File: src/rtl/gpu_cmd_scheduler.sv
// gpu_cmd_scheduler: queues 32-bit instructions and dispatches each to one execution unit at a time,
// with host back-pressure, a per-command watchdog and a sticky first-error report.
module gpu_cmd_scheduler #(
   parameter int NUM_UNITS  = 4,
   parameter int FIFO_DEPTH = 4,
   parameter int TIMEOUT    = 1023
) (
   input  logic                 i_clk,
   input  logic                 i_reset,
   input  logic [31:0]          i_instr,
   input  logic                 i_instr_valid,
   output logic                 o_instr_ready,
   output logic [NUM_UNITS-1:0] o_unit_start,
   output logic [NUM_UNITS-1:0] o_unit_abort,
   output logic [23:0]          o_unit_args,
   input  logic [NUM_UNITS-1:0] i_unit_done,
   output logic                 o_busy,
   output logic                 o_error,
   output logic [1:0]           o_err_code,
   input  logic                 i_err_clear
);
   localparam int AW = $clog2(FIFO_DEPTH);
   localparam int IW = NUM_UNITS > 1 ? $clog2(NUM_UNITS) : 1;
   localparam int WW = $clog2(TIMEOUT + 1);

   typedef enum logic {IDLE, WAIT} state_t;

   state_t               state_q, state_d;
   logic [31:0]          mem_q [FIFO_DEPTH];
   logic [AW-1:0]        wr_q, rd_q;
   logic [AW:0]          cnt_q;
   logic [IW-1:0]        idx_q, idx_d;
   logic [23:0]          args_q, args_d;
   logic [WW-1:0]        wd_q, wd_d;
   logic [NUM_UNITS-1:0] start_q, start_d;
   logic                 err_q, err_d;
   logic [1:0]           code_q, code_d, new_code;
   logic                 push, pop, legal, done, expire;
   logic [7:0]           op;

   assign o_instr_ready = !i_reset && cnt_q != (AW+1)'(FIFO_DEPTH);
   assign push          = i_instr_valid && o_instr_ready;
   assign pop           = state_q == IDLE && cnt_q != '0;
   assign op            = mem_q[rd_q][7:0];
   assign legal         = op != 8'd0 && op <= 8'(NUM_UNITS);
   // the start-pulse cycle is the one with the watchdog still at 0, so done is ignored there
   assign done          = state_q == WAIT && wd_q != '0 && i_unit_done[idx_q];
   assign expire        = state_q == WAIT && wd_q == WW'(TIMEOUT) && !done;

   assign o_unit_start  = start_q;
   assign o_unit_abort  = expire ? NUM_UNITS'(1) << idx_q : '0;
   assign o_unit_args   = args_q;
   assign o_busy        = cnt_q != '0 || state_q != IDLE;
   assign o_error       = err_q;
   assign o_err_code    = code_q;

   always_comb begin
      state_d  = state_q;
      idx_d    = idx_q;
      args_d   = args_q;
      wd_d     = wd_q;
      start_d  = '0;
      new_code = 2'd0;
      if (pop && legal) begin
         state_d = WAIT;
         idx_d   = IW'(op - 8'd1);
         args_d  = mem_q[rd_q][31:8];
         wd_d    = '0;
         start_d = NUM_UNITS'(1) << IW'(op - 8'd1);
      end else if (pop && op != 8'd0) begin
         new_code = 2'd1;
      end
      if (state_q == WAIT) begin
         wd_d    = wd_q + 1'b1;
         state_d = (done || expire) ? IDLE : WAIT;
         new_code = expire ? 2'd2 : new_code;
      end
      // a clear in the same cycle as a new error still lets the new error land
      err_d  = err_q && !i_err_clear;
      code_d = err_d ? code_q : 2'd0;
      if (new_code != 2'd0 && !err_d) begin
         err_d  = 1'b1;
         code_d = new_code;
      end
   end

   always_ff @(posedge i_clk or posedge i_reset) begin
      if (i_reset) begin
         state_q <= IDLE;
         wr_q    <= '0;
         rd_q    <= '0;
         cnt_q   <= '0;
         idx_q   <= '0;
         args_q  <= '0;
         wd_q    <= '0;
         start_q <= '0;
         err_q   <= 1'b0;
         code_q  <= 2'd0;
      end else begin
         state_q <= state_d;
         wr_q    <= wr_q + AW'(push);
         rd_q    <= rd_q + AW'(pop);
         cnt_q   <= cnt_q + {{AW{1'b0}}, push} - {{AW{1'b0}}, pop};
         idx_q   <= idx_d;
         args_q  <= args_d;
         wd_q    <= wd_d;
         start_q <= start_d;
         err_q   <= err_d;
         code_q  <= code_d;
      end
   end

   always_ff @(posedge i_clk) begin
      if (push) mem_q[wr_q] <= i_instr;
   end
endmodule

File: config.mk
export PLATFORM = ihp-sg13g2
export DESIGN_NAME = gpu_cmd_scheduler
export DESIGN_NICKNAME = d
export VERILOG_FILES = /design/src/rtl/gpu_cmd_scheduler.sv
export SDC_FILE = /design/constraint.sdc
export NUM_CORES = 1
export LEC_CHECK = 0
export BUFFER_PORTS_ARGS = -buffer_cell sg13g2_buf_2
export CORE_MARGIN = 20
export CORE_UTILIZATION = 58
export CTS_CLUSTER_SIZE = 6
export DETAILED_ROUTE_END_ITERATION = 10
export HOLD_SLACK_MARGIN = 0.02
export PLACE_DENSITY = 0.79
export RECOVER_POWER = 25
export SLEW_MARGIN = 10
export SYNTH_ARGS = -nofsm -noshare
export SYNTH_HDL_FRONTEND = slang
export SYNTH_SLANG_ARGS = --single-unit
File: constraint.sdc
create_clock -name i_clk -period 2.2 [get_ports i_clk]
set_clock_uncertainty 0.2 [all_clocks]
set_input_delay 0.44 -clock i_clk [delete_from_list [all_inputs] [get_ports i_clk]]
set_output_delay 0.44 -clock i_clk [all_outputs]
set_load 0.03 [all_outputs]
File: ihp-sg13g2_excerpts/config.mk
# Excerpt of ihp-sg13g2/config.mk
# The design's config.mk overrides what is set with ?=.
export DONT_USE_CELLS += \
sg13g2_lgcp_1 \
sg13g2_sighold \
sg13g2_slgcp_1 \
sg13g2_dfrbp_2
export MIN_ROUTING_LAYER    ?= Metal2
export MAX_ROUTING_LAYER    ?= Metal5
File: ihp-sg13g2_excerpts/tech.lef
# Excerpt of ihp-sg13g2/lef/sg13g2_tech.lef
LAYER Metal2
  TYPE ROUTING ;
  DIRECTION VERTICAL ;
  PITCH 0.48 ;
  WIDTH 0.20 ;
END Metal2
LAYER Metal3
  TYPE ROUTING ;
  DIRECTION HORIZONTAL ;
  PITCH 0.42 ;
  WIDTH 0.20 ;
END Metal3
LAYER Metal4
  TYPE ROUTING ;
  DIRECTION VERTICAL ;
  PITCH 0.48 ;
  WIDTH 0.20 ;
END Metal4
LAYER Metal5
  TYPE ROUTING ;
  DIRECTION HORIZONTAL ;
  PITCH 0.42 ;
  WIDTH 0.20 ;
END Metal5
# Excerpt of ihp-sg13g2/lef/sg13g2_stdcell.lef
SITE CoreSite
  CLASS CORE ;
  SIZE 0.48 BY 3.78 ;
END CoreSite
File: ihp-sg13g2_excerpts/setRC.tcl
# Excerpt of ihp-sg13g2/setRC.tcl
# kohm/um and pF/um, for estimates until the routed wires are extracted.
set_layer_rc -layer Metal2 -resistance 2.53519E-03 -capacitance 1.69121E-04
set_layer_rc -layer Metal3 -resistance 1.54329E-03 -capacitance 1.82832E-04
set_layer_rc -layer Metal4 -resistance 6.31424E-04 -capacitance 1.66454E-04
set_layer_rc -layer Metal5 -resistance 6.84051E-04 -capacitance 8.57431E-05
set_wire_rc -signal -resistance 2.07259E-03 -capacitance 1.73072E-04
set_wire_rc -clock -resistance 2.48603E-03 -capacitance 1.44812E-04
File: ihp-sg13g2_excerpts/cells.lib
/* Parts of the Liberty data used for synthesis and timing (excerpt, values as in the source). It
   holds, for a selection of cell families, the type with the most instances after synthesis of run
   1. Some cells of the worst setup path after synthesis of run 1 are included. Delay tables are
   given for some arcs of that path, cut to the rows and columns near its slews and loads. Where
   several tables fit an arc's edges, the slowest sets its delay; tables that set no delay on this
   path are left out. Everything else is left out. */
/* ihp-sg13g2/lib/sg13g2_stdcell_typ_1p20V_25C.lib */
library (sg13g2_stdcell_typ_1p20V_25C) {
  delay_model : table_lookup;
  capacitive_load_unit (1,pf);
  leakage_power_unit : "1pW";
  time_unit : "1ns";
  voltage_unit : "1V";
  input_threshold_pct_fall : 50;
  input_threshold_pct_rise : 50;
  nom_temperature : 25;
  nom_voltage : 1.2;
  output_threshold_pct_fall : 50;
  output_threshold_pct_rise : 50;
  slew_lower_threshold_pct_fall : 20;
  slew_lower_threshold_pct_rise : 20;
  slew_upper_threshold_pct_fall : 80;
  slew_upper_threshold_pct_rise : 80;
  operating_conditions (sg13g2_stdcell_typ_1p20V_25C) {
    process : 1;
    temperature : 25;
    voltage : 1.2;
  }
  lu_table_template (TIMING_DELAY_7x7ds1) {
    variable_1 : input_net_transition;
    variable_2 : total_output_net_capacitance;
  }
  cell (sg13g2_a21oi_1) {
    area : 9.072;
    pin (Y) {
      direction : "output";
      function : "!((A1*A2)+B1)";
      max_capacitance : 0.3;
      timing () {
        related_pin : "B1";
        timing_sense : negative_unate;
        timing_type : combinational;
        when : "(A1 * !A2)";
        cell_fall (TIMING_DELAY_7x7ds1) {
          index_1 ("0.0186, 0.0966");
          index_2 ("0.001, 0.0234");
          values ( \
            "0.0222611, 0.0743531", \
            "0.0440485, 0.120523" \
          );
        }
      }
    }
    pin (A1) {
      direction : "input";
      capacitance : 0.00301392;
      rise_capacitance : 0.00298592;
      fall_capacitance : 0.00304192;
    }
    pin (A2) {
      direction : "input";
      capacitance : 0.00304949;
      rise_capacitance : 0.00309582;
      fall_capacitance : 0.00300316;
    }
    pin (B1) {
      direction : "input";
      capacitance : 0.00287829;
      rise_capacitance : 0.0029488;
      fall_capacitance : 0.00280779;
    }
  }
  cell (sg13g2_buf_1) {
    area : 7.2576;
    cell_leakage_power : 110.317;
    pin (X) {
      direction : "output";
      function : "A";
      max_capacitance : 0.3;
    }
    pin (A) {
      direction : "input";
      capacitance : 0.00226339;
      rise_capacitance : 0.00229273;
      fall_capacitance : 0.00223405;
    }
  }
  cell (sg13g2_dfrbpq_1) {
    area : 48.9888;
    cell_leakage_power : 510.516;
    pin (Q) {
      direction : "output";
      function : "IQ";
      max_capacitance : 0.3;
    }
    pin (CLK) {
      direction : "input";
      capacitance : 0.00276968;
      rise_capacitance : 0.00296935;
      fall_capacitance : 0.00253673;
    }
    pin (D) {
      direction : "input";
      capacitance : 0.00141962;
      rise_capacitance : 0.00140953;
      fall_capacitance : 0.00142972;
    }
    pin (RESET_B) {
      direction : "input";
      capacitance : 0.00508666;
      rise_capacitance : 0.00509659;
      fall_capacitance : 0.00507838;
    }
    ff (IQ,IQN) {
      clear : "RESET_B'";
      clocked_on : "CLK";
      next_state : "D";
    }
  }
  cell (sg13g2_inv_1) {
    area : 5.4432;
    pin (Y) {
      direction : "output";
      function : "!(A)";
      max_capacitance : 0.3;
      timing () {
        related_pin : "A";
        timing_sense : negative_unate;
        timing_type : combinational;
        cell_rise (TIMING_DELAY_7x7ds1) {
          index_1 ("0.0186, 0.0966, 0.174");
          index_2 ("0.18, 0.3");
          values ( \
            "0.518173, 0.849492", \
            "0.563548, 0.894211", \
            "0.604919, 0.93662" \
          );
        }
      }
    }
    pin (A) {
      direction : "input";
      capacitance : 0.00286745;
      rise_capacitance : 0.0029192;
      fall_capacitance : 0.00281571;
    }
  }
  cell (sg13g2_mux2_1) {
    area : 18.144;
    cell_leakage_power : 246.339;
    pin (X) {
      direction : "output";
      function : "(!S*A0)+(S*A1)";
      max_capacitance : 0.3;
    }
    pin (A0) {
      direction : "input";
      capacitance : 0.00278055;
      rise_capacitance : 0.00282301;
      fall_capacitance : 0.00273808;
    }
    pin (A1) {
      direction : "input";
      capacitance : 0.00288461;
      rise_capacitance : 0.0029269;
      fall_capacitance : 0.00284232;
    }
    pin (S) {
      direction : "input";
      capacitance : 0.00505031;
      rise_capacitance : 0.00509659;
      fall_capacitance : 0.00500403;
    }
  }
  cell (sg13g2_nand4_1) {
    area : 10.8864;
    pin (Y) {
      direction : "output";
      function : "!(A*B*C*D)";
      max_capacitance : 0.3;
      timing () {
        related_pin : "B";
        timing_sense : negative_unate;
        timing_type : combinational;
        cell_fall (TIMING_DELAY_7x7ds1) {
          index_1 ("0.3294, 0.6408, 1.263");
          index_2 ("0.001, 0.0234");
          values ( \
            "0.142168, 0.366828", \
            "0.179651, 0.458491", \
            "0.235331, 0.597597" \
          );
        }
      }
    }
    pin (A) {
      direction : "input";
      capacitance : 0.00287103;
      rise_capacitance : 0.00290247;
      fall_capacitance : 0.00283958;
    }
    pin (B) {
      direction : "input";
      capacitance : 0.00301034;
      rise_capacitance : 0.00310698;
      fall_capacitance : 0.00291369;
    }
    pin (C) {
      direction : "input";
      capacitance : 0.00302907;
      rise_capacitance : 0.00313842;
      fall_capacitance : 0.00291972;
    }
    pin (D) {
      direction : "input";
      capacitance : 0.00299934;
      rise_capacitance : 0.00312127;
      fall_capacitance : 0.00287742;
    }
  }
  cell (sg13g2_o21ai_1) {
    area : 9.072;
    pin (Y) {
      direction : "output";
      function : "!((A1+A2)*B1)";
      max_capacitance : 0.3;
      timing () {
        related_pin : "A1";
        timing_sense : negative_unate;
        timing_type : combinational;
        cell_rise (TIMING_DELAY_7x7ds1) {
          index_1 ("0.174, 0.3294, 0.6408");
          index_2 ("0.001, 0.0234, 0.039");
          values ( \
            "0.113884, 0.283765, 0.391799", \
            "0.14018, 0.334521, 0.447091", \
            "0.177062, 0.419033, 0.545726" \
          );
        }
      }
    }
    pin (A1) {
      direction : "input";
      capacitance : 0.00337155;
      rise_capacitance : 0.00346418;
      fall_capacitance : 0.00327892;
    }
    pin (A2) {
      direction : "input";
      capacitance : 0.0033406;
      rise_capacitance : 0.00352754;
      fall_capacitance : 0.00315366;
    }
    pin (B1) {
      direction : "input";
      capacitance : 0.00320963;
      rise_capacitance : 0.00329962;
      fall_capacitance : 0.00311964;
    }
  }
}
After elaboration in Yosys (flattened, before gate mapping)
Memory sizes are Yosys's and may differ from the RTL's.
Index checks and enable logic that the tools add are counted.
{"block": "totals", "n_memories": 1, "mem_bits_rw": 128, "input_bits": 40, "word_cells": 66, "reg_bits": 51}
{"memory": "mem_q", "depth": 4, "width": 32, "rd": 1, "rd_ports_with_merged_regs": 0, "wr": 1, "line_no": "29", "text": "logic [31:0] mem_q [FIFO_DEPTH];"}
{"block": "op_classes", "mux": 18, "bitwise": 1, "addsub": 6, "eq_ne": 3, "shifts": 2, "n_reduce_logical": 23, "order_cmp": 2}
{"op": "10-bit 2-to-1 mux", "count": 2}
{"op": "1-bit logical AND", "count": 12}
{"op": "10-bit by 1-bit adder with 10-bit output, second input constant", "count": 1}
{"op": "10-bit equality test, second input constant", "count": 1}
{"op": "10-bit nonzero test", "count": 1}
{"op": "1-bit 2-to-1 mux", "count": 9}
{"op": "8-bit by 3-bit less-or-equal comparator with 1-bit output, second input constant", "count": 1}
{"op": "2-bit 2-to-1 mux", "count": 4}
{"op": "4-bit 2-to-1 mux", "count": 2}
{"op": "8-bit nonzero test", "count": 1}
{"op": "1-bit by 2-bit << shifter with 4-bit output, first input constant", "count": 2}
{"op": "2-bit by 1-bit adder with 2-bit output", "count": 2}
{"op": "1-bit logical NOT", "count": 4}
{"op": "2-bit nonzero test", "count": 2}
{"op": "3-bit by 1-bit adder with 3-bit output", "count": 1}
{"op": "2-bit by 3-bit < comparator with 1-bit output, second input constant", "count": 1}
{"op": "3-bit inequality test, second input constant", "count": 1}
{"op": "3-bit nonzero test", "count": 1}
{"op": "3-bit by 1-bit subtractor with 3-bit output", "count": 1}
{"op": "1-bit binary-select mux with 2-bit select", "count": 1}
{"op": "1-bit logical OR", "count": 2}
{"op": "2-bit by 1-bit inequality test with 1-bit output, second input constant", "count": 1}
{"op": "2-bit by 1-bit subtractor with 2-bit output, second input constant", "count": 1}
{"op": "1-bit inverter", "count": 1}

Longest topological paths before layout
Gate-level depths: netlist of run 1.
{"block": "logic_depth", "depth_word": 10, "ltp_mapped": 9}

Worst setup path before layout of run 1
No wires, ideal clock.
{"block": "synth_timing", "kind": "input -> register", "start": "input i_reset", "end": "register cnt_q[2]", "path_stages": 4, "t_arrival_ns": 1.656, "path_slack_ns": 0.216, "path_buffers": 0, "setup_ns": 0.128, "required_time_ns": 1.872, "path_cell_list": "inv_1 -> nand4_1 -> o21ai_1 -> a21oi_1"}
{"block": "synth_between", "elab_chain_cells": 5}
{"item": "from (decl)", "line_no": "9", "text": "input logic i_reset,"}
{"item": "1-bit logical NOT (no line)"}
{"item": "1-bit logical AND", "line_no": "41", "text": "assign o_instr_ready = !i_reset && cnt_q != (AW+1)'(FIFO_DEPTH);"}
{"item": "1-bit logical AND", "line_no": "42", "text": "assign push = i_instr_valid && o_instr_ready;"}
{"item": "3-bit by 1-bit adder with 3-bit output", "line_no": "103", "text": "cnt_q <= cnt_q + {{AW{1'b0}}, push} - {{AW{1'b0}}, pop};"}
{"item": "3-bit by 1-bit subtractor with 3-bit output", "line_no": "103"}
{"item": "to (signal assigned)", "line_no": "103"}
{"item": "to (decl)", "line_no": "31", "text": "logic [AW:0] cnt_q;"}
No other way between the ends.
A chain may end at the register's enable or synchronous reset.

Worst setup path in the final report of run 1
{"block": "layout_timing", "start": "register wd_q[5]", "end": "register state_q"}
{"block": "layout_between", "elab_chain_cells": 8}
{"item": "from (decl)", "line_no": "34", "text": "logic [WW-1:0] wd_q, wd_d;"}
{"item": "from (signal assigned)", "line_no": "106", "text": "wd_q <= wd_d;"}
{"item": "10-bit nonzero test", "line_no": "47", "text": "assign done = state_q == WAIT && wd_q != '0 && i_unit_done[idx_q];"}
{"item": "1-bit logical AND (2 in series)", "line_no": "47"}
{"item": "1-bit logical NOT", "line_no": "48", "text": "assign expire = state_q == WAIT && wd_q == WW'(TIMEOUT) && !done;"}
{"item": "1-bit logical AND", "line_no": "48"}
{"item": "1-bit logical OR (*)", "line_no": "75", "text": "state_d = (done || expire) ? IDLE : WAIT;"}
{"item": "1-bit 2-to-1 mux (*)", "line_no": "75"}
{"item": "1-bit 2-to-1 mux (*)", "line_no": "73", "text": "if (state_q == WAIT) begin"}
{"item": "net state_d", "line_no": "28", "text": "state_t state_q, state_d;"}
{"item": "to (signal assigned)", "line_no": "100", "text": "state_q <= state_d;"}
{"item": "to (decl)", "line_no": "28"}
Mark *: on every way through the listed nets, which the timed path passes. The rest lies on a longest branch.

Cells and area after synthesis of run 1, for the excerpt's cell types
{"cell_type": "dfrbpq_1", "count": 179, "area_um2": 8769.0}
{"cell_type": "mux2_1", "count": 152, "area_um2": 2757.9}
{"cell_type": "buf_1", "count": 17, "area_um2": 123.4}
{"cell_type": "o21ai_1", "count": 13, "area_um2": 117.9}
{"cell_type": "a21oi_1", "count": 9, "area_um2": 81.6}
{"cell_type": "inv_1", "count": 8, "area_um2": 43.5}
{"cell_type": "nand4_1", "count": 3, "area_um2": 32.7}
{"cell_type": "types not in the excerpt (29)", "count": 150, "area_um2": 2536.5}
{"cell_type": "total", "count": 531, "area_um2": 14462.6}

Cell delays on the worst setup path before layout of run 1
No wires, ideal clock.
{"block": "synth_launch", "kind": "input -> register", "input_arrival_ns": 0.4400}
{"cell_type": "inv_1", "pins": "A -> Y", "edge_in_out": "fall -> rise", "input_slew_ns": 0.0000, "fanout": 52, "load_cap_pF": 0.2630, "arc_delay_ns": 0.7367, "t_out_ns": 1.1767}
{"cell_type": "nand4_1", "pins": "B -> Y", "edge_in_out": "rise -> fall", "input_slew_ns": 1.0631, "fanout": 2, "load_cap_pF": 0.0063, "arc_delay_ns": 0.2965, "t_out_ns": 1.4733}
{"cell_type": "o21ai_1", "pins": "A1 -> Y", "edge_in_out": "fall -> rise", "input_slew_ns": 0.2328, "fanout": 1, "load_cap_pF": 0.0030, "arc_delay_ns": 0.1394, "t_out_ns": 1.6127}
{"cell_type": "a21oi_1", "pins": "B1 -> Y", "edge_in_out": "rise -> fall", "input_slew_ns": 0.0886, "fanout": 1, "load_cap_pF": 0.0014, "arc_delay_ns": 0.0432, "t_out_ns": 1.6559}
{"block": "synth_capture", "t_arrival_ns": 1.6559, "required_time_ns": 1.8724, "path_slack_ns": 0.2165}

==> flow_metrics.py, run 1 <==
metrics = {
    "run_status": {
        "status": "finished with violations",
        "violations": "fanout limit, setup timing",
    },
    "yosys": {
        "netlist_area_um2": 14500,
        "synth.yosys.seq_area_share_pct": 60.6,
        "synth.avg_cell_area_um2": 27.2,
        "ys_seq_elements": 179,
        "syn_inst": 531,
        "yosysUniqueCellTypes": 36,
        "yosys_warnings": 1,
    },
    "detailed_routing": {
        "via_per_inst": 5.97,
        "num_vias": 4983,
        "ant_nets": 0,
        "wl_metal4_um": 420,
        "wirelength_um": 24600,
        "remaining_drc_errors": 0,
        "drt-initial-drc-count": 206,
        "dr.pass1.iters": 4,
        "wl_metal3_um": 9980,
        "wl_per_cell_um": 29.5,
        "wl_metal2_um": 14200,
    },
    "critical_path": {
        "critPathKind": "reg2reg",
        "cp_max_fo": 5,
        "worst_setup_path_start_kind": "flop",
        "cp.required_ns": 2.25,
        "cp-end-kind": "flop",
        "r2r_cells": 21,
        "critPathArrivalTime_ns": 2.33,
    },
    "clock_network": {
        "cts_hold_buf": 0,
        "htreeDepth": 5,
        "root_buffer": "buf_8",
        "cts_tree": "built",
        "numCtsBuffers": 49,
        "clockBufferDepth": 3,
        "clkTransAtPathRegs_ns": 0.03,
        "clock-sinks": 179,
        "clock_latency_ns": 0.37,
    },
    "cells_and_area": {
        "fin_area_um2": 17700,
        "area_growth_pct": 22.6,
        "n_antenna_cell": 0,
        "layout-drive-gt1-share_pct": 17.4,
        "nets": 863,
        "fillCellCount": 976,
    },
    "die": {
        "taps": 0,
        "die_area_um2": 39200,
        "die_w_um": 198,
        "die_height_um": 198,
        "start_util_pct": 59.3,
        "rows": 41,
        "core_um2": 24400,
        "io_pins": 77,
    },
    "grt": {
        "grt_usage_pct": 8.23,
        "grt_pass1_vias": 5265,
        "grt_pass1_wl_um": 36900,
        "antenna_found_initial": 0,
        "grt.overflow.total": 0,
        "grt_start_max_net_pins": 17,
    },
    "power": {
        "vdd_drop_max_uv": 4040,
        "leakagePower_nw": 559,
        "power_density_nw_per_um2": 768,
    },
    "sta": {
        "final_hold_viol_count": 0,
        "fin_hold_ws_ns": 0.0823,
        "setup_viol": 1,
        "final.period_utilization_pct": 104,
        "maxClockFrequency_ghz": 0.438,
        "fanout_violations": 1,
        "fin_crit_ns": 2.28,
        "setup_slack_ns": -0.0816,
        "max_slew.worst_pin.slew_ns": 0.426,
        "relSlewSlack_pct": 83.0,
        "slew_violations": 0,
    },
    "run": {
        "maxCapViolations": 0,
    },
    "placed_design": {
        "gp_congestion": 0.521,
        "portBuffers": 76,
        "place_area_um2": 15900,
        "dp_hpwl_um": 17600,
    },
    "hold_path": {
        "hold_path_depth": 2,
        "hold_class": "in2reg",
    },
}
## per-stage QoR
stage / worst slack, ns / utilization, % / std cells / setup TNS, ns / total power [W]
after floorplan: 0.216 / - / 658 / 0 / 0.00975
after global placement: 0.276 / 65.2 / 745 / 0 / 0.0102
after detailed placement: 0.232 / 65.2 / 745 / 0 / 0.0104
after CTS: 0.0221 / 71.8 / 808 / 0 / 0.0136
after global routing: -0.242 / 72.7 / 834 / -0.564 / 0.0142
final: -0.0816 / 72.7 / 834 / -0.0816 / 0.0136
## per-layer routing
metal | track usage, % | share of wire [%]
Metal4 | 0 | 1.7
Metal3 | 12.2 | 41
Metal2 | 21.8 | 58
Metal5 | 0 | 0
## registers in the layout, indices dropped and copies added (netlist names)
signal / flops
o_error: 1
wr_q: 2
rd_q: 2
state_q: 1
o_err_code: 2
cnt_q: 3
wd_q: 10
o_unit_args: 24
mem_q: 128
idx_q: 2
o_unit_start: 4
## where the power goes
part	total, W	switching [W]	internal [W]
sequential	0.00710	0.000600	0.00650
clock	0.00321	0.00103	0.00217
combinational	0.00331	0.00138	0.00193
total	0.0136	0.00301	0.0106
## what timing repair did
item	4_1_cts	5_1_grt
setup buffers	1	26
gates resized for setup	2	11
setup endpoints to repair	4	4
pin swaps	1	5
gates cloned	0	0
## path summary, 6_finish.rpt
check / from / slack (ns) / end
min in group asynchronous: i_reset / 0.32 / idx_q[0]
hold / removal: i_instr[13] / 0.08 / mem_q[3][13]
setup / recovery: wd_q[5] / -0.08 / state_q
max in group asynchronous: i_reset / 1.17 / o_unit_args[18]
hold reg to reg: o_err_code[0] / 0.09 / o_err_code[0]
setup reg to reg: wd_q[5] / -0.08 / state_q
## synthesized netlist by cell type, drive strengths merged
library cell / instances / area share, %
dfrbpq: 179 / 61
mux2: 157 / 20
buf: 40 / 3.7
mux4: 27 / 7.1
nor2: 15 / 0.78
o21ai: 13 / 0.82
nand2: 12 / 0.60
nor3: 10 / 0.68
nor4: 10 / 0.98
a21oi: 9 / 0.56
inv: 8 / 0.30
nand3: 8 / 0.50
and2: 7 / 0.44
and4: 6 / 0.61
xnor2: 6 / 0.60
a221oi: 3 / 0.30
nand4: 3 / 0.23
nor2b: 3 / 0.19
or3: 3 / 0.26
a21o: 2 / 0.18
nand2b: 2 / 0.13
nand3b: 2 / 0.18
or2: 2 / 0.14
xor2: 2 / 0.20
and3: 1 / 0.088
tiehi: 1 / 0.050
## critical path: stages, from the launching register on
cell	delay [ns]
dfrbpq_2	0.20
nor4_2	0.19
nand3_1	0.15
a21oi_2	0.11
buf_1	0.08
buf_1	0.07
buf_1	0.07
buf_1	0.07
buf_1	0.07
buf_1	0.07
buf_1	0.06
buf_1	0.06
buf_1	0.06
buf_1	0.06
buf_1	0.08
buf_1	0.09
buf_1	0.07
buf_1	0.06
buf_1	0.07
buf_1	0.07
buf_1	0.08
a21o_1	0.11
## area by class of cell
class	count	area [µm²]	share of cell area, %
tie cells	128	929	5.24
inverters	8	43.5	0.246
clock inverters	13	70.8	0.399
flip-flops and latches	179	8780	49.5
clock buffers	49	1500	8.48
repair buffers	154	1260	7.11
multi-input cells	303	5150	29.0
## cell usage in the layout (no fill, tap or decap), types with 8 or more instances in the layout
master and count:
dfrbpq_1 174, mux2_1 152, tiehi 128, buf_1 81, buf_2 71, buf_8 33, mux4_1 27, inv_1 21
buf_16 16, nor2_1 14, o21ai_1 13, nand2_1 12, nor3_1 8, a21oi_1 8, nand3_1 8
## cells by family after synthesis
| group | synth area share (%) |
|---|---|
| DFF | 60.6 |
| other | 0.0502 |
| AOI/OAI and AO/OA | 1.86 |
| buffers and inverters | 3.99 |
| xor gates and xnor gates | 0.803 |
| and+or+nand+nor | 5.80 |
| muxes | 26.9 |
Power figures use the tool's default switching activity.
==> inputs of run 2 (changes only) <==
--- a/config.mk
+++ b/config.mk
@@ -11,7 +11,7 @@
 export CTS_CLUSTER_SIZE = 6
 export DETAILED_ROUTE_END_ITERATION = 10
 export HOLD_SLACK_MARGIN = 0.02
-export PLACE_DENSITY = 0.79
+export PLACE_DENSITY = 0.87
 export RECOVER_POWER = 25
 export SLEW_MARGIN = 10
 export SYNTH_ARGS = -nofsm -noshare
==> flow_metrics.py, run 2 (synthesized netlist as in run 1, its figures left out) <==
metrics = {
    "run_status": {
        "status": "finished with violations",
        "violations": "fanout limit, setup timing",
    },
    "grt": {
        "grt_pass1_vias": 5345,
        "grt_start_max_net_pins": 17,
        "grt_usage_pct": 8.64,
        "antenna_found_initial": 0,
        "grt_pass1_wl_um": 38500,
        "grt.overflow.total": 0,
    },
    "cells_and_area": {
        "largest_register_ffs": 128,
        "largest-register": "mem_q",
        "nets": 863,
        "mostFrequentLayoutCells": "dfrbpq_1 (170), mux2_1 (152), tiehi (128)",
        "layout_commonest_cell": "dfrbpq_1",
        "layout.cells.non_filler": 834,
        "layout-drive-gt1-share_pct": 18.9,
        "area_growth_pct": 23.1,
        "n_antenna_cell": 0,
    },
    "critical_path": {
        "worst_setup_path_start_kind": "flop",
        "critPathKind": "reg2reg",
        "r2r_cells": 21,
        "cp-end-kind": "flop",
        "r2r_slack_ns": -0.08,
        "critPathArrivalTime_ns": 2.33,
        "cp.required_ns": 2.25,
        "r2r_end": "state_q",
        "timing.rr.start": "wd_q[4]",
        "cp_max_fo": 2,
    },
    "clock_network": {
        "cts_tree": "built",
        "root_buffer": "buf_8",
        "clkTransAtPathRegs_ns": 0.03,
        "numCtsBuffers": 49,
        "clock_latency_ns": 0.37,
        "htreeDepth": 5,
        "clockBufferDepth": 3,
        "clock-sinks": 179,
        "cts_hold_buf": 0,
    },
    "sta": {
        "fin_crit_ns": 2.28,
        "final_hold_viol_count": 0,
        "relSlewSlack_pct": 82.1,
        "setup_slack_ns": -0.0816,
        "max_slew.worst_pin.slew_ns": 0.448,
        "final.period_utilization_pct": 104,
        "setup_viol": 1,
        "slew_violations": 0,
        "fanout_violations": 1,
        "maxClockFrequency_ghz": 0.438,
    },
    "hold_path": {
        "hold_path_depth": 2,
        "hold_class": "reg2reg",
        "hp-start": "o_err_code[0]",
        "min_to": "o_err_code[0]",
    },
    "detailed_routing": {
        "drt-initial-drc-count": 172,
        "wirelength_um": 26000,
        "ant_nets": 0,
        "remaining_drc_errors": 0,
        "dr.pass1.iters": 4,
        "num_vias": 5035,
        "via_per_inst": 6.04,
        "wl_per_cell_um": 31.2,
    },
    "die": {
        "die_area_um2": 39200,
        "core_um2": 24400,
        "start_util_pct": 59.3,
        "die_w_um": 198,
        "rows": 41,
        "taps": 0,
        "io_pins": 77,
        "die_height_um": 198,
    },
    "power": {
        "vdd_drop_max_uv": 5930,
        "leakagePower_nw": 563,
        "power_density_nw_per_um2": 773,
        "power.total_w": 0.0138,
    },
    "run": {
        "maxCapViolations": 0,
    },
    "placed_design": {
        "dp_hpwl_um": 17400,
        "portBuffers": 76,
        "gp_congestion": 0.525,
        "dpl.cell_count": 743,
    },
}
run 2: worst max path at each step:
stage	slack (ns)	depth (start not counted)	endpoint	from
final	-0.08	21	state_q	wd_q[4]
after global routing	-0.17	21	state_q	wd_q[4]
after CTS	0.001	6	o_unit_abort[3]	wd_q[2]
after detailed placement	0.14	6	o_unit_abort[2]	i_unit_done[3]
after global placement	0.23	6	o_unit_abort[1]	i_unit_done[3]
after floorplan	0.22	4	cnt_q[2]	i_reset
run 2: area by class of cell:
class	instances	area (µm²)
flip-flops and latches	179	8790
inverters	8	43.5
clock buffers	49	1500
repair buffers	154	1310
fillers	939	6600
tie cells	128	929
multi-input cells	303	5160
clock inverters	13	70.8
run 2: timing repair:
action | 4_1_cts | 5_1_grt
gates cloned | 0 | 0
pin swaps | 2 | 6
setup endpoints to repair | 4 | 4
setup buffers | 3 | 26
gates resized for setup | 3 | 17
run 2: metal layers:
layer   routed length, µm  track usage [%]  up-vias  part of all wire (%)
Metal1                  -                -     2577                     -
Metal2              15100             23.0     2375                    58
Metal3              10500             12.7       83                    40
Metal4                429                0        0                   1.6
Metal5                  0                0        -                     0
run 2: worst max-delay path: stages (launching register included):
cell and delay (ns):
dfrbpq_1 0.19, nor4_2 0.17, nand3_1 0.15, a21oi_2 0.11, buf_1 0.09, buf_1 0.07, buf_1 0.07, buf_1 0.08
buf_1 0.09, buf_1 0.10, buf_1 0.09, buf_1 0.09, buf_1 0.07, buf_1 0.06, buf_1 0.06, buf_1 0.06
buf_1 0.06, buf_1 0.06, buf_1 0.06, buf_1 0.06, buf_1 0.07, a21o_1 0.10
run 2: metrics by stage:
step | setup slack [ns] | setup TNS (ns) | utilization (%) | hold slack, ns | area (µm²)
final | -0.0816 | -0.0816 | 73.0 | 0.0851 | 17800
after global routing | -0.173 | -0.333 | 73.0 | 0.0611 | 17800
after CTS | 0.00132 | 0 | 72.0 | 0.0636 | 17600
after detailed placement | 0.142 | 0 | 65.4 | 0.0781 | 16000
after global placement | 0.232 | 0 | 65.4 | 0.0766 | 16000
after floorplan | 0.216 | 0 | - | 0.0839 | 15400
run 2: where the power goes:
part / switching (W) / internal, W / total, W
combinational: 0.00147 / 0.00197 / 0.00343
sequential: 0.000615 / 0.00650 / 0.00712
clock: 0.00105 / 0.00217 / 0.00322
total: 0.00313 / 0.0106 / 0.0138
==> inputs of run 3 (changes only) <==
--- a/config.mk
+++ b/config.mk
@@ -5,7 +5,7 @@
 export SDC_FILE = /design/constraint.sdc
 export NUM_CORES = 1
 export LEC_CHECK = 0
-export BUFFER_PORTS_ARGS = -buffer_cell sg13g2_buf_2
+export BUFFER_PORTS_ARGS = -buffer_cell sg13g2_buf_4
 export CORE_MARGIN = 20
 export CORE_UTILIZATION = 58
 export CTS_CLUSTER_SIZE = 6
==> constraint.sdc (replaced) <==
create_clock -name i_clk -period 2.6 [get_ports i_clk]
set_clock_uncertainty 0.2 [all_clocks]
set_input_delay 0.52 -clock i_clk [delete_from_list [all_inputs] [get_ports i_clk]]
set_output_delay 0.52 -clock i_clk [all_outputs]
set_load 0.03 [all_outputs]
==> flow_metrics.py, run 3 (synthesized netlist as in run 1, its figures left out) <==
metrics = {
    "clock_network": {
        "clockBufferDepth": 3,
        "cts_tree": "built",
        "clock_latency_ns": 0.37,
        "numCtsBuffers": 49,
        "clock-sinks": 179,
        "cts_hold_buf": 0,
        "htreeDepth": 5,
        "root_buffer": "buf_8",
        "clkTransAtPathRegs_ns": 0.03,
    },
    "sta": {
        "fanout_violations": 1,
        "fin_crit_ns": 2.39,
        "fin_hold_ws_ns": 0.0866,
        "rsz0062_at_grt": "no",
        "slew_violations": 0,
        "maxClockFrequency_ghz": 0.418,
        "relSlewSlack_pct": 80.4,
        "setup_viol": 0,
        "max_slew.worst_pin.slew_ns": 0.493,
        "final_hold_viol_count": 0,
        "final.period_utilization_pct": 92.0,
        "final.setup.tns_ns": 0,
    },
    "detailed_routing": {
        "wl_metal4_um": 491,
        "remaining_drc_errors": 0,
        "wl_metal3_um": 10100,
        "wl_metal2_um": 13700,
        "num_vias": 4866,
        "via_per_inst": 6.01,
        "wl_per_cell_um": 30.0,
        "ant_nets": 0,
        "drt-initial-drc-count": 224,
        "wirelength_um": 24300,
        "dr.pass1.iters": 4,
    },
    "die": {
        "rows": 41,
        "core_um2": 24400,
        "start_util_pct": 59.3,
        "io_pins": 77,
        "taps": 0,
        "die_height_um": 198,
        "die_w_um": 198,
        "die_area_um2": 39200,
    },
    "placed_design": {
        "place_area_um2": 16300,
        "dp_hpwl_um": 17200,
        "portBuffers": 76,
        "gp_congestion": 0.519,
    },
    "cells_and_area": {
        "fin_area_um2": 17900,
        "mostFrequentLayoutCells": "dfrbpq_1 (179), mux2_1 (152), tiehi (128)",
        "layout_commonest_cell": "dfrbpq_1",
        "area_growth_pct": 23.5,
        "n_antenna_cell": 0,
        "largest-register": "mem_q",
        "fillCellCount": 902,
        "nets": 838,
        "largest_register_ffs": 128,
        "layout-drive-gt1-share_pct": 16.3,
    },
    "power": {
        "power_density_nw_per_um2": 648,
        "leakagePower_nw": 572,
        "power.total_w": 0.0116,
        "vdd_drop_max_uv": 6080,
    },
    "grt": {
        "grt_usage_pct": 8.56,
        "grt_pass1_vias": 5466,
        "grt.overflow.total": 0,
        "antenna_found_initial": 0,
        "grt_pass1_wl_um": 38500,
        "grt_start_max_net_pins": 17,
    },
    "critical_path": {
        "critPathArrivalTime_ns": 1.67,
        "cp-end-kind": "output port",
        "worst_setup_path_start_kind": "flop",
        "critPathTopFamily": "simple AND/OR/NAND/NOR gates",
        "slowest_stage": "and4_1",
        "crit_buf_inv": 1,
        "critPathKind": "reg2out",
        "cp.required_ns": 1.88,
        "crit_chain": "and4_1 > and2_1 > nand4_1 > nor3_1 > buf_4",
        "max_stage_delay_ns": 0.28,
        "cp_max_fo": 7,
    },
    "run_status": {
        "status": "finished with violations",
        "violations": "fanout limit",
    },
    "hold_path": {
        "hold_class": "reg2reg",
    },
    "run": {
        "maxCapViolations": 0,
    },
}
## run 3: final timing paths
kind | start | to | slack, ns | depth (start not counted)
worst min-delay path | o_err_code[0] | o_err_code[0] | 0.09 | 2
worst max register to register | rd_q[0] | o_unit_args[7] | 0.46 | 5
max in group asynchronous | i_reset | o_unit_start[1] | 1.39 | 4
worst max-delay path | wd_q[2] | o_unit_abort[2] | 0.21 | 5
worst min register to register | o_err_code[0] | o_err_code[0] | 0.09 | 2
min in group asynchronous | i_reset | cnt_q[2] | 0.29 | 2
## run 3: metrics by stage
stage               worst slack (ns)  cells  util [%]
floorplan                      0.536    658         -
global placement               0.463    746      67.0
detailed placement             0.367    746      67.0
CTS                            0.131    808      73.4
global route                  0.0771    809      73.2
finish                         0.209    809      73.2
## run 3: report_power, final
group / switching, W / total [W] / internal, W
Clock: 0.000871 / 0.00271 / 0.00184
Combinational: 0.00117 / 0.00286 / 0.00169
Sequential: 0.000504 / 0.00600 / 0.00550
Total: 0.00255 / 0.0116 / 0.00903
## run 3: repair_timing
action | in CTS | in global routing
gates resized for setup | 0 | 0
setup buffers | 0 | 1
endpoints found under the setup margin | 0 | 2
## run 3: routing by layer
metal / global-route usage (%) / up-vias / part of all wire [%]
Metal5: 0 / - / 0.016
Metal3: 12.6 / 78 / 42
Metal4: 0.102 / 2 / 2.0
Metal1: - / 2519 / -
Metal2: 22.7 / 2267 / 56
## run 3: final cells by class
type / count / area, µm² / area share [%]
clock buffers: 49 / 1500 / 8.42
clock inverters: 13 / 70.8 / 0.396
flip-flops and latches: 179 / 8770 / 49.1
inverters: 8 / 43.5 / 0.244
multi-input cells: 303 / 5110 / 28.6
tie cells: 128 / 929 / 5.20
repair buffers: 129 / 1430 / 8.01
## run 3: worst reg2reg max path, delay by kind of cell (launching register included)
| kind | cells | stage delay (ns) |
|---|---|---|
| muxes | 2 | 0.47 |
| buffers and inverters | 3 | 1.05 |
| DFF | 1 | 0.31 |
